[config.mk]
export PLATFORM = ihp-sg13g2
export DESIGN_NAME = pamp_sequencer
export DESIGN_NICKNAME = d
export VERILOG_FILES = /design/src/rtl/pamp_pkg.sv /design/src/rtl/pamp_sync2.sv /design/src/rtl/pamp_sequencer.sv
export SDC_FILE = /design/constraint.sdc
export NUM_CORES = 1
export LEC_CHECK = 0
export BUFFER_PORTS_ARGS = -buffer_cell sg13g2_buf_2
export CORE_UTILIZATION = 55
export DETAILED_ROUTE_END_ITERATION = 7
export HOLD_SLACK_MARGIN = 0.12
export PLACE_DENSITY = 0.77
export SKIP_LAST_GASP = 1
export SYNTH_ARGS = -nofsm -noshare
export SYNTH_HDL_FRONTEND = slang
export SYNTH_SLANG_ARGS = --single-unit
[constraint.sdc]
create_clock -name clk -period 3.1 [get_ports clk]
set_input_delay 0.62 -clock clk [delete_from_list [all_inputs] [get_ports clk]]
set_output_delay 0.62 -clock clk [all_outputs]
set_load 0.02 [all_outputs]
[src/rtl/pamp_pkg.sv]
// Shared types for the PAMP grid/anode power sequencer.
// State and fault-code encodings are visible on the o_state/o_fault_code ports.
package pamp_pkg;

   typedef enum logic [2:0] {
      IDLE         = 3'd0,
      G1_RAMP      = 3'd1,
      AN_PERM_WAIT = 3'd2,
      AN_RAMP      = 3'd3,
      RUN          = 3'd4,
      STOPPING     = 3'd5,
      FAULT        = 3'd6
   } state_t;

   typedef enum logic [2:0] {
      NONE      = 3'd0,
      G1_TMO    = 3'd1,
      PERM_TMO  = 3'd2,
      AN_TMO    = 3'd3,
      G1_TRIP   = 3'd4,
      G1_LOST   = 3'd5,
      AN_LOST   = 3'd6,
      PERM_LOST = 3'd7
   } fault_code_t;

   localparam int DEF_G1_TIMEOUT   = 192;
   localparam int DEF_PERM_TIMEOUT = 128;
   localparam int DEF_AN_TIMEOUT   = 320;
   localparam int DEF_STOP_DWELL   = 64;

   function automatic int max4(input int a, input int b, input int c, input int d);
      int m;
      m = a;
      if (b > m) m = b;
      if (c > m) m = c;
      if (d > m) m = d;
      return m;
   endfunction

endpackage

[src/rtl/pamp_sync2.sv]
// Two-flop synchronizer for one asynchronous operator input.
module pamp_sync2 (
   input  logic clk,
   input  logic reset,
   input  logic i_d,
   output logic o_q
);

   logic r_meta;
   logic r_sync;

   always_ff @(posedge clk or negedge reset) begin
      if (!reset) begin
         r_meta <= 1'b0;
         r_sync <= 1'b0;
      end else begin
         r_meta <= i_d;
         r_sync <= r_meta;
      end
   end

   assign o_q = r_sync;

endmodule

[src/rtl/pamp_sequencer.sv]
// PAMP G1/anode power sequencer: ordered ramp-up, step timeouts, timed stop dwell,
// and a first-fault latch released by operator acknowledge.
module pamp_sequencer
   import pamp_pkg::*;
#(
   parameter int G1_TIMEOUT   = DEF_G1_TIMEOUT,
   parameter int PERM_TIMEOUT = DEF_PERM_TIMEOUT,
   parameter int AN_TIMEOUT   = DEF_AN_TIMEOUT,
   parameter int STOP_DWELL   = DEF_STOP_DWELL
) (
   input  logic       clk,
   input  logic       reset,
   input  logic       i_start,
   input  logic       i_stop,
   input  logic       i_fault_ack,
   input  logic       i_not_g1_on_perm,
   input  logic       i_g1_ok,
   input  logic       i_an_on_perm,
   input  logic       i_an_ok,
   output logic       o_g1_ps_act,
   output logic       o_an_ps_act,
   output logic       o_ready,
   output logic       o_fault,
   output logic [2:0] o_fault_code,
   output logic [2:0] o_state
);

   localparam int TMR_W = $clog2(max4(G1_TIMEOUT, PERM_TIMEOUT, AN_TIMEOUT, STOP_DWELL)) + 1;

   state_t           r_state;
   state_t           w_next_state;
   fault_code_t      r_fault_code;
   fault_code_t      w_next_code;
   fault_code_t      w_live_fault;
   logic [TMR_W-1:0] r_timer;

   logic w_start_s;
   logic w_stop_s;
   logic w_ack_s;
   logic r_start_d;
   logic r_ack_d;
   logic w_start_edge;
   logic w_ack_edge;
   logic w_active;

   pamp_sync2 u_sync_start (.clk(clk), .reset(reset), .i_d(i_start),     .o_q(w_start_s));
   pamp_sync2 u_sync_stop  (.clk(clk), .reset(reset), .i_d(i_stop),      .o_q(w_stop_s));
   pamp_sync2 u_sync_ack   (.clk(clk), .reset(reset), .i_d(i_fault_ack), .o_q(w_ack_s));

   always_ff @(posedge clk or negedge reset) begin
      if (!reset) begin
         r_start_d <= 1'b0;
         r_ack_d   <= 1'b0;
      end else begin
         r_start_d <= w_start_s;
         r_ack_d   <= w_ack_s;
      end
   end

   assign w_start_edge = w_start_s & ~r_start_d;
   assign w_ack_edge   = w_ack_s & ~r_ack_d;

   assign w_active = (r_state == G1_RAMP) || (r_state == AN_PERM_WAIT) ||
                     (r_state == AN_RAMP) || (r_state == RUN) || (r_state == STOPPING);

   // Interlock faults, lowest code first so simultaneous causes resolve deterministically.
   always_comb begin
      w_live_fault = NONE;
      if (w_active) begin
         if (i_not_g1_on_perm)
            w_live_fault = G1_TRIP;
         else if (!i_g1_ok && ((r_state == AN_PERM_WAIT) || (r_state == AN_RAMP) || (r_state == RUN)))
            w_live_fault = G1_LOST;
         else if (!i_an_ok && (r_state == RUN))
            w_live_fault = AN_LOST;
         else if (!i_an_on_perm && ((r_state == AN_RAMP) || (r_state == RUN)))
            w_live_fault = PERM_LOST;
      end
   end

   always_ff @(posedge clk or negedge reset) begin
      if (!reset)
         r_state <= IDLE;
      else
         r_state <= w_next_state;
   end

   // Progress/timeout first, then stop and faults override in rising priority.
   always_comb begin
      w_next_state = r_state;
      w_next_code  = NONE;
      case (r_state)
         IDLE: begin
            if (w_start_edge && !w_stop_s && !i_not_g1_on_perm)
               w_next_state = G1_RAMP;
         end
         G1_RAMP: begin
            if (i_g1_ok) begin
               w_next_state = AN_PERM_WAIT;
            end else if (r_timer == TMR_W'(G1_TIMEOUT - 1)) begin
               w_next_state = FAULT;
               w_next_code  = G1_TMO;
            end
         end
         AN_PERM_WAIT: begin
            if (i_an_on_perm) begin
               w_next_state = AN_RAMP;
            end else if (r_timer == TMR_W'(PERM_TIMEOUT - 1)) begin
               w_next_state = FAULT;
               w_next_code  = PERM_TMO;
            end
         end
         AN_RAMP: begin
            if (i_an_ok) begin
               w_next_state = RUN;
            end else if (r_timer == TMR_W'(AN_TIMEOUT - 1)) begin
               w_next_state = FAULT;
               w_next_code  = AN_TMO;
            end
         end
         RUN: begin
            w_next_state = RUN;
         end
         STOPPING: begin
            if (r_timer == TMR_W'(STOP_DWELL - 1))
               w_next_state = IDLE;
         end
         FAULT: begin
            if (w_ack_edge && !i_not_g1_on_perm)
               w_next_state = IDLE;
         end
         default: begin
            w_next_state = FAULT;
            w_next_code  = NONE;
         end
      endcase

      if (w_active && w_stop_s && (r_state != STOPPING)) begin
         w_next_state = STOPPING;
         w_next_code  = NONE;
      end
      if (w_live_fault != NONE) begin
         w_next_state = FAULT;
         w_next_code  = w_live_fault;
      end
   end

   // Saturating so a long RUN/IDLE dwell can never alias back onto a limit.
   always_ff @(posedge clk or negedge reset) begin
      if (!reset)
         r_timer <= '0;
      else if (w_next_state != r_state)
         r_timer <= '0;
      else if (r_timer != '1)
         r_timer <= r_timer + TMR_W'(1);
   end

   always_ff @(posedge clk or negedge reset) begin
      if (!reset)
         r_fault_code <= NONE;
      else if ((r_state != FAULT) && (w_next_state == FAULT))
         r_fault_code <= w_next_code;
      else if ((r_state == FAULT) && (w_next_state == IDLE))
         r_fault_code <= NONE;
   end

   always_comb begin
      o_g1_ps_act = 1'b0;
      o_an_ps_act = 1'b0;
      o_ready     = 1'b0;
      o_fault     = 1'b0;
      case (r_state)
         G1_RAMP, AN_PERM_WAIT, STOPPING: o_g1_ps_act = 1'b1;
         AN_RAMP: begin
            o_g1_ps_act = 1'b1;
            o_an_ps_act = 1'b1;
         end
         RUN: begin
            o_g1_ps_act = 1'b1;
            o_an_ps_act = 1'b1;
            o_ready     = 1'b1;
         end
         FAULT:   o_fault = 1'b1;
         default: o_fault = 1'b0;
      endcase
   end

   assign o_fault_code = r_fault_code;
   assign o_state      = r_state;

endmodule
==> results of run 1 <==
==> final cells by class <==
cell class / count / area [µm²]
multi-input combinational: 148 / 1570
sequential: 24 / 1180
fill: 265 / 1780
timing repair buffer: 33 / 272
inverter: 11 / 61.7
clock buffer: 5 / 72.6
==> flip-flops by register name, summed over array words and instances (netlist names) <==
signal	cells
o_fault_code	3
u_sync_ack.r_meta	1
u_sync_start.o_q	1
u_sync_ack.o_q	1
u_sync_stop.o_q	1
o_state	3
u_sync_stop.r_meta	1
r_ack_d	1
r_timer	10
r_start_d	1
u_sync_start.r_meta	1
==> through the flow <==
stage | utilization [%] | std cells
5_1_grt | 63.9 | 221
6_report | 63.9 | 221
3_3_place_gp | 62.4 | 216
3_5_place_dp | 62.4 | 216
2_1_floorplan | - | 193
4_1_cts | 63.9 | 221
==> how the worst min path moves through the flow <==
stage,start,end,slack [ns],cells past startpoint
floorplan,u_sync_ack.r_meta,u_sync_ack.o_q,0.18,0
global placement,u_sync_ack.r_meta,u_sync_ack.o_q,0.19,0
detailed placement,u_sync_start.r_meta,u_sync_start.o_q,0.19,0
CTS,u_sync_start.r_meta,u_sync_start.o_q,0.20,0
global route,u_sync_start.r_meta,u_sync_start.o_q,0.20,0
finish,u_sync_start.r_meta,u_sync_start.o_q,0.20,0
==> power breakdown <==
part	switching, mW	total [mW]	internal (mW)
Clock	0.0612	0.121	0.0594
Combinational	0.292	0.440	0.148
Sequential	0.0271	0.504	0.477
==> cells by family after synthesis <==
logic type,Yosys count
AO/OA/AOI/OAI,48
XOR/XNOR,3
buffers and inverters,21
flip-flops,24
multiplexers,2
AND/OR/NAND/NOR,95
==> per-layer routing <==
layer | up-vias | part of all wire [%] | track usage (%)
Metal5 | - | 0 | 0
Metal4 | 0 | 3.5 | 0
Metal3 | 50 | 44 | 10.1
Metal2 | 696 | 52 | 17.2
Metal1 | 769 | - | -
==> cell usage in the layout, fill, tap and decap left out <==
master,count
o21ai_1,15
nor3_2,1
a21oi_1,11
nor2_2,2
nand3_1,6
dfrbpq_1,24
and3_1,4
or3_1,1
nor2b_1,7
mux2_1,2
xor2_1,2
nor4_1,4
and4_1,1
nand3b_1,1
nand2_1,13
and2_1,5
buf_1,15
buf_4,5
nand4_1,6
buf_2,18
or2_1,3
nand2b_1,7
inv_1,10
nor3_1,8
nor4_2,9
a22oi_1,7
a221oi_1,4
a21o_1,11
inv_2,1
nor2_1,17
xnor2_1,1
==> metrics.md, run 1 <==
| Metric | Value |
|---|---|
| Outcome | `complete, no violations` |
| Number of resized instances in the post-cts repair step | `0` |
| Hold Crit Class | `reg -> reg` |
| Inserted Clock Buffers | `5` |
| Overall overflow remaining after global route | `0` |
| Simple-gate area share of the yosys netlist | `around 33%` |
| Width of the chip | `108 µm` |
| Tap cells | `0` |
| Leakage component of the power | `125 nW` |
| Mux contribution to synthesized area | `under 10%` |
| Clock input transition at the sequential cells of the worst setup and hold paths | `~0.040 ns` |
| Unrepaired setup endpoints after global routing | `false` |
| Remaining max-slew budget at the tightest pin | `a little over four fifths` |
| Post-DR vias/cell | `approximately 7` |
| Post-route clock period utilization | `roughly 65%` |
| Netlist cell types | `32` |
| Summed area of non-filler cells in the final layout | `3150 µm²` |
| Antenna cell count | `0` |
| Drt first-iter violations | `just under 100` |
| Total negative slack | `0 ns` |
| Power density over the cells | `roughly 340 nW/µm²` |
| End of the critical path | `r_timer[5]` |
| Placed cell areas | `roughly 3100 µm²` |
| Remaining antenna violation count after routing | `0` |
| Max Cap Violations | `0` |
| Synthesized-area fraction occupied by ao, oa, aoi and oai cells | `between 10% and 20%` |
| Parity-gate share of the synthesized area counting xor and xnor cells | `between 1 and 1.5%` |
| Register-to-register setup slack | `approximately 1.1 ns` |
| Crit Path Category | `reg -> reg` |
| Final estimated routing congestion in global placement | `0.479` |
| Cts hold-fix bufs | `0` |
| Worst Path Max Fanout | `8` |
| Starting density of the core | `59.7%` |
| Area share of the largest cell type after synthesis | `between 30 and 40%` |
| Cell count after synthesis | `~190` |
| Power Total | `1.07 mW` |
| Minimum period implied by the final worst setup slack | `between 2 and 2.5 ns` |
| Largest clock skew in the final design | `around 0.004 ns` |
| Setup-failing EPs final | `0` |
| Sum of routed wire segments on Metal2 | `roughly 2800 µm` |
| GRT Total Usage | `approximately 6.6%` |
| Flip-flop and latch count after synthesis | `24` |
| Skew-Pair Late Insertion Delay | `0.19 ns` |
| Most frequently used flop master after synthesis | `dfrbpq_1` |
| DRC Markers | `0` |
| Final hold vios | `0` |
| Reg-to-reg endpoint | `r_timer[5]` |
| Number of iterations in the first detailed-routing pass | `4` |
| Peak clock frequency supported by timing | `approximately 500 MHz` |
| Dominant delay contributor by cell family on the critical path | `compound AO/OA/AOI/OAI gates` |
| Top cells by area, synth | `dfrbpq_1 (40%), nor4_2 (6.7%), a21o_1 (4.7%), o21ai_1 (4.6%), nor2_1 (4.2%)` |
| Post-synthesis instance area | `2950 µm²` |
| Area growth syn-to-layout | `6.90%` |
| Cell chain of the critical path | `buf_1 > nand3b_1 > nor3_1 > a21o_1 > a221oi_1 > a221oi_1 > buf_1 > nor4_2` |
| Commonest cells in the netlist | `dfrbpq_1 (24), nor2_1 (17), o21ai_1 (15)` |
| Die span in y | `approximately 110 µm` |
| Synth Net Count | `202` |
| Post-Place Setup Slack | `just under 1 ns` |
| Core footprint | `between 4000 and 5000 µm²` |
| Worst path max stage delay | `0.32 ns` |
| Cell with the most instances after synthesis | `dfrbpq_1` |
| Max Buffers Root-to-Sink | `2` |
| Synth area leader | `dfrbpq_1` |
| Worst Hold Margin | `a little under 0.2 ns` |
| CP required | `3.16 ns` |
| Critical path startpoint | `o_state[0]` |
| Site Rows | `18` |
| Total number of yosys warnings | `1` |
| Mean Syn Cell Area | `around 15 µm²` |
| Cell count of the worst reg-to-reg path | `8` |
| Post-CTS Setup Bufs | `0` |
| Initial antenna violation count | `0` |
| Final max-slew violation count | `0` |
| Nature of the critical path startpoint | `flip-flop` |
| R2R Path Start | `o_state[0]` |
| Clock root cell | `buf_4` |
| Metal3 Routed Length | `roughly 2400 µm` |
| Pin count of the biggest net entering global routing | `9` |
| Pins over their fanout limit | `0` |
| Number of primary I/O pins | `19` |
| H-Tree Depth | `2` |
| Worst setup slack after layout | `between 1 and 1.5 ns` |
| Net total in the final layout | `~230` |
| Logic depth of the worst setup path including buffers | `8` |
| Sequential cell area fraction in the yosys report | `between 30% and 40%` |
| Critical path data arrival time | `between 2 and 2.5 ns` |
| Tightest Pin Transition | `~0.4 ns` |
| IR Drop Worst-Case VDD | `~4.8 mV` |
| Die outline area | `between 10000 and 15000 µm²` |
| CP max-delay cell | `a221oi_1` |
| Clock tree from TritonCTS | `done` |
| Type of destination of the critical path | `flip-flop` |
| WP buf/inv | `2` |
| DR vias | `between 1500 and 2000` |
| Via count of the first global-routing pass | `1519` |
| Mean routed wirelength per cell | `between 20 and 25 µm` |
| Placed wire-length estimate | `roughly 4300 µm` |
| Fraction of final layout cells sized beyond drive strength 1 | `between 10% and 20%` |
| First-pass GRT wire length | `9060 µm` |
| Detail Route Metal4 WL | `between 150 and 200 µm` |
| Combinational family with the most area after synthesis | `simple AND/OR/NAND/NOR gates` |
| Total wire length | `5440 µm` |
| Number of port buffers | `18` |
| Num Clock Sinks | `24` |
(Power assumes the default switching activity.)
==> run 2, diff against run 1 <==
==> constraint.sdc (replaced) <==
create_clock -name clk -period 2 [get_ports clk]
set_input_delay 0.4 -clock clk [delete_from_list [all_inputs] [get_ports clk]]
set_output_delay 0.4 -clock clk [all_outputs]
set_load 0.02 [all_outputs]
==> run 2 against run 1 <==
Compared with the run above:
- register-to-register slack got worse by 0.85 ns
- routed wire length is 2.4% higher
- final cell count grew 2.7%
- cell area is 1.5% higher
- highest routed layer unchanged
- critical path type unchanged
- total power is 57% higher
- sequential power is 55% higher
- critical endpoint unchanged
==> metrics.md, run 2 (synthesized netlist as in run 1, its figures left out) <==
| Metric | Value |
|---|---|
| Number of resized instances in the post-cts repair step | `0` |
| IR Drop Worst-Case VDD | `~11 mV` |
| Overall overflow remaining after global route | `0` |
| DRC Markers | `0` |
| Die span in y | `~110 µm` |
| Post-placement cell count | `222` |
| Flop pwr share | `46.6%` |
| Number of primary I/O pins | `19` |
| Post-route clock period utilization | `approximately 87%` |
| Post-CTS Setup Bufs | `0` |
| Worst Hold Margin | `~0.19 ns` |
| Share of the core filled with cells in the final layout | `between 60% and 70%` |
| Fillers | `between 200 and 300` |
| Skew-Pair Late Insertion Delay | `between 0.15 and 0.2 ns` |
| Largest clock skew in the final design | `approximately 0.0052 ns` |
| Cts hold-fix bufs | `0` |
| Switching portion of total power | `between 30% and 40%` |
| Outcome | `complete, no violations` |
| Placed cell areas | `3120 µm²` |
| Clock power share | `a little under an eighth` |
| Switching power | `~0.59 mW` |
| Fraction of final layout cells sized beyond drive strength 1 | `about 17%` |
| Summed area of non-filler cells in the final layout | `between 3000 and 4000 µm²` |
| Initial antenna violation count | `0` |
| Post-DR vias/cell | `6.82` |
| Clock root cell | `buf_4` |
| DR vias | `~1500` |
| Max Buffers Root-to-Sink | `2` |
| Non-Filler Instances | `227` |
| Tightest Pin Transition | `roughly 0.4 ns` |
| Antenna cell count | `0` |
| Remaining max-slew budget at the tightest pin | `between 80 and 90%` |
| Placed wire-length estimate | `4480 µm` |
| Post-Place Setup Slack | `0.289 ns` |
| Peak clock frequency supported by timing | `571 MHz` |
| Clock tree from TritonCTS | `done` |
| H-Tree Depth | `2` |
| GRT Total Usage | `under 10%` |
| Hold Crit Class | `reg -> reg` |
| Via count of the first global-routing pass | `about 1600` |
| Width of the chip | `between 100 and 150 µm` |
| Area growth syn-to-layout | `8.50%` |
| Crit Path Category | `reg -> reg` |
| Drt first-iter violations | `90` |
| Remaining antenna violation count after routing | `0` |
| Inserted Clock Buffers | `5` |
| Final max-slew violation count | `0` |
| Int Power | `1.09 mW` |
| Leakage component of the power | `120 nW` |
| Minimum period implied by the final worst setup slack | `1.75 ns` |
| Power density over the cells | `about 520 nW/µm²` |
| Worst setup slack after layout | `0.250 ns` |
| Net total in the final layout | `roughly 240` |
| Unrepaired setup endpoints after global routing | `false` |
| Largest reg by FF count | `r_timer` |
| Register-to-register setup slack | `around 0.25 ns` |
| Core footprint | `roughly 4900 µm²` |
| Pins over their fanout limit | `0` |
| Critical path data arrival time | `1.81 ns` |
| Final hold vios | `0` |
| Final estimated routing congestion in global placement | `0.519` |
| Die outline area | `11700 µm²` |
| Starting density of the core | `59.7%` |
| Number of iterations in the first detailed-routing pass | `4` |
| Tap cells | `0` |
| Top library cells by usage in the layout, fill and taps aside | `dfrbpq_1 (24), buf_2 (20), buf_1 (19)` |
| Type of destination of the critical path | `flip-flop` |
| Setup-failing EPs final | `0` |
| CP required | `2.06 ns` |
| Part of the total power dissipated in combinational logic | `42.1%` |
| Max Cap Violations | `0` |
| Worst Path Max Fanout | `8` |
| Num Clock Sinks | `24` |
| Site Rows | `18` |
| Clock input transition at the sequential cells of the worst setup and hold paths | `~0.05 ns` |
| Number of port buffers | `18` |
| Power Total | `1.68 mW` |
| Nature of the critical path startpoint | `flip-flop` |
| Mean routed wirelength per cell | `between 20 and 25 µm` |
| Leading cell type in the layout, fill and taps excluded | `dfrbpq_1` |
| Total negative slack | `0 ns` |
| Largest register FFs | `10` |
| Pin count of the biggest net entering global routing | `9` |
| First-pass GRT wire length | `roughly 9200 µm` |
| Total wire length | `~5600 µm` |
-- run 2: changes by cell type in the layout (fill, tap and decap cells not counted), sizes merged --
cell / delta
buf: +6
-- run 2: cell type report --
type	count	area, µm²	area share (%)
timing repair buffer	39	319	9.99
inverter	11	61.7	1.93
multi-input combinational	148	1570	49.0
sequential	24	1180	36.8
clock buffer	5	72.6	2.27
-- run 2: per-layer routing --
metal,GRT usage (%),wire length (µm)
Metal3,10.1,2370
Metal4,0.121,334
Metal5,0,0
Metal2,18.2,2870
-- run 2: critical path, stage by stage (launching register included) --
cell      delay (ns)
dfrbpq_1        0.25
buf_1           0.14
nand3b_1        0.25
nor3_1          0.17
a21o_1          0.12
a221oi_1        0.11
a221oi_1        0.29
buf_2           0.23
nor4_2          0.07
-- run 2: path summary, 6_finish.rpt --
kind,startpoint,endpoint,cells after the start
worst max-delay path,o_state[0],r_timer[5],8
min in group asynchronous,reset,r_start_d,1
worst min register to register,u_sync_ack.r_meta,u_sync_ack.o_q,0
max in group asynchronous,reset,r_timer[0],3
worst min-delay path,u_sync_ack.r_meta,u_sync_ack.o_q,0
worst max register to register,o_state[0],r_timer[5],8
-- run 2: power by group through the flow --
stage          logic [mW]  registers (mW)  clock network (mW)
5_1_grt             0.779           0.786               0.209
3_5_place_dp        0.703           0.788                   0
6_report            0.707           0.782               0.189
3_3_place_gp        0.680           0.785                   0
4_1_cts             0.706           0.781               0.194
2_1_floorplan       0.489           0.799                   0
==> run 3, diff against run 2 <==
--- a/config.mk
+++ b/config.mk
@@ -6,10 +6,11 @@
 export NUM_CORES = 1
 export LEC_CHECK = 0
 export BUFFER_PORTS_ARGS = -buffer_cell sg13g2_buf_2
-export CORE_UTILIZATION = 55
+export CORE_ASPECT_RATIO = 1.4
+export CORE_UTILIZATION = 50
 export DETAILED_ROUTE_END_ITERATION = 7
 export HOLD_SLACK_MARGIN = 0.12
-export PLACE_DENSITY = 0.77
+export PLACE_DENSITY = 0.7
 export SKIP_LAST_GASP = 1
 export SYNTH_ARGS = -nofsm -noshare
 export SYNTH_HDL_FRONTEND = slang
==> run 3 against run 2 <==
Compared with the run above:
- sequential power barely moved
- non-clock buffer count fell by 3
- clock skew fell by 0.0038 ns
- cell area fell by 0.79%
- sequential cell count did not move
- hold slack improved by 0.0040 ns
- sequential share of layout area rose by 0.29 points
- largest power group unchanged
==> metrics.md, run 3 (synthesized netlist as in run 1, its figures left out) <==
| Metric | Value |
|---|---|
| Non-Filler Instances | `224` |
| Placed wire-length estimate | `about 4400 µm` |
| Post-CTS Setup Bufs | `0` |
| Crit Path Category | `reg -> reg` |
| Drt first-iter violations | `130` |
| Post-route clock period utilization | `90.0%` |
| Minimum period implied by the final worst setup slack | `approximately 1.8 ns` |
| DRC Markers | `0` |
| Type of destination of the critical path | `flip-flop` |
| CP required | `between 2 and 2.5 ns` |
| WP buf/inv | `3` |
| Area growth syn-to-layout | `7.64%` |
| Die outline area | `roughly 13000 µm²` |
| Number of iterations in the first detailed-routing pass | `4` |
| Summed area of non-filler cells in the final layout | `about 3200 µm²` |
| GRT Total Usage | `between 6 and 7%` |
| Inserted Clock Buffers | `5` |
| Final estimated routing congestion in global placement | `around 0.56` |
| Initial antenna violation count | `0` |
| Pins over their fanout limit | `0` |
| Num Clock Sinks | `24` |
| Core footprint | `roughly 5600 µm²` |
| Clock tree from TritonCTS | `done` |
| Clock input transition at the sequential cells of the worst setup and hold paths | `0.04 ns` |
| Peak clock frequency supported by timing | `around 560 MHz` |
| Final hold vios | `0` |
| Critical path data arrival time | `around 1.9 ns` |
| Unrepaired setup endpoints after global routing | `false` |
| Leading cell type in the layout, fill and taps excluded | `dfrbpq_1` |
| Top library cells by usage in the layout, fill and taps aside | `dfrbpq_1 (24), buf_2 (18), buf_1 (18)` |
| Post-DR vias/cell | `around 6.7` |
| Number of port buffers | `18` |
| Cts hold-fix bufs | `0` |
| Post-placement cell count | `around 220` |
| Setup-failing EPs final | `0` |
| Detail Route Metal4 WL | `between 500 and 600 µm` |
| Worst Path Max Fanout | `8` |
| Metal3 Routed Length | `slightly above 2000 µm` |
| Leakage component of the power | `162 nW` |
| Site Rows | `23` |
| Post-Place Setup Slack | `roughly 0.24 ns` |
| Number of primary I/O pins | `19` |
| Largest register FFs | `10` |
| Largest clock skew in the final design | `roughly 0.0013 ns` |
| Antenna cell count | `0` |
| Clock root cell | `buf_4` |
| Largest reg by FF count | `r_timer` |
| Width of the chip | `about 100 µm` |
| Tightest Pin Transition | `~0.37 ns` |
| Starting density of the core | `52.7%` |
| First-pass GRT wire length | `a little over 9000 µm` |
| IR Drop Worst-Case VDD | `approximately 3.5 mV` |
| Nature of the critical path startpoint | `flip-flop` |
| Remaining antenna violation count after routing | `0` |
| Fraction of final layout cells sized beyond drive strength 1 | `~16%` |
| Via count of the first global-routing pass | `about 1500` |
| Mean routed wirelength per cell | `about 25 µm` |
| CP max-delay cell | `dfrbpq_1` |
| Final max-slew violation count | `0` |
| Max Buffers Root-to-Sink | `2` |
| Placed cell areas | `just over 3000 µm²` |
| Max Cap Violations | `0` |
| Number of resized instances in the post-cts repair step | `0` |
| Total negative slack | `0 ns` |
| Overall overflow remaining after global route | `0` |
| Remaining max-slew budget at the tightest pin | `85.1%` |
| Net total in the final layout | `roughly 240` |
| Sum of routed wire segments on Metal2 | `around 3000 µm` |
| Pin count of the biggest net entering global routing | `9` |
| Outcome | `complete, no violations` |
| DR vias | `~1500` |
| Dominant delay contributor by cell family on the critical path | `buffers and inverters` |
| Cell chain of the critical path | `buf_1 > nor2_1 > nand2_1 > inv_1 > o21ai_1 > a221oi_1 > o21ai_1 > buf_1 > nor4_2` |
| Worst setup slack after layout | `between 0.15 and 0.2 ns` |
| Die span in y | `126 µm` |
| Skew-Pair Late Insertion Delay | `0.19 ns` |
| H-Tree Depth | `2` |
| Hold Crit Class | `reg -> reg` |
| Tap cells | `0` |
| Total wire length | `5620 µm` |
| Power density over the cells | `around 520 nW/µm²` |
| Worst path max stage delay | `~0.24 ns` |
run 3: cell count changes in the layout (fill, tap and decap cells not counted), sizes merged:
cell,previous run,this run
buf,44,41
run 3: per-stage QoR:
stage               util, %  hold slack [ns]  total power, mW
finish                 56.7            0.197             1.66
global route           56.7            0.204             1.77
CTS                    56.7            0.198             1.67
detailed placement     55.4            0.185             1.48
global placement       55.4            0.184             1.46
floorplan                 -            0.184             1.29
run 3: cell type report:
cell class | instances | area [µm²]
fill | 329 | 2420
multi-input combinational | 148 | 1570
sequential | 24 | 1180
timing repair buffer | 36 | 294
clock buffer | 5 | 72.6
inverter | 11 | 61.7
run 3: worst paths after layout:
| check | slack (ns) | endpoint | start | cells after the start |
|---|---|---|---|---|
| hold reg to reg | 0.20 | u_sync_ack.o_q | u_sync_ack.r_meta | 0 |
| min in group asynchronous | 0.41 | r_timer[0] | reset | 1 |
| setup / recovery | 0.20 | r_timer[5] | o_state[0] | 9 |
| hold / removal | 0.20 | u_sync_ack.o_q | u_sync_ack.r_meta | 0 |
| max in group asynchronous | 1.12 | u_sync_stop.o_q | reset | 3 |
| setup reg to reg | 0.20 | r_timer[5] | o_state[0] | 9 |
run 3: power by group:
| part | switching (mW) | internal, mW | total, mW |
|---|---|---|---|
| logic | 0.456 | 0.239 | 0.695 |
| clock network | 0.0936 | 0.0920 | 0.186 |
| registers | 0.0397 | 0.740 | 0.780 |
| total | 0.589 | 1.07 | 1.66 |
run 3: routing by layer:
layer	track usage [%]	up-vias	part of all wire, %
Metal1	-	777	-
Metal2	17.7	651	54
Metal4	0.946	0	9.7
Metal5	0	-	0
Metal3	8.54	77	37
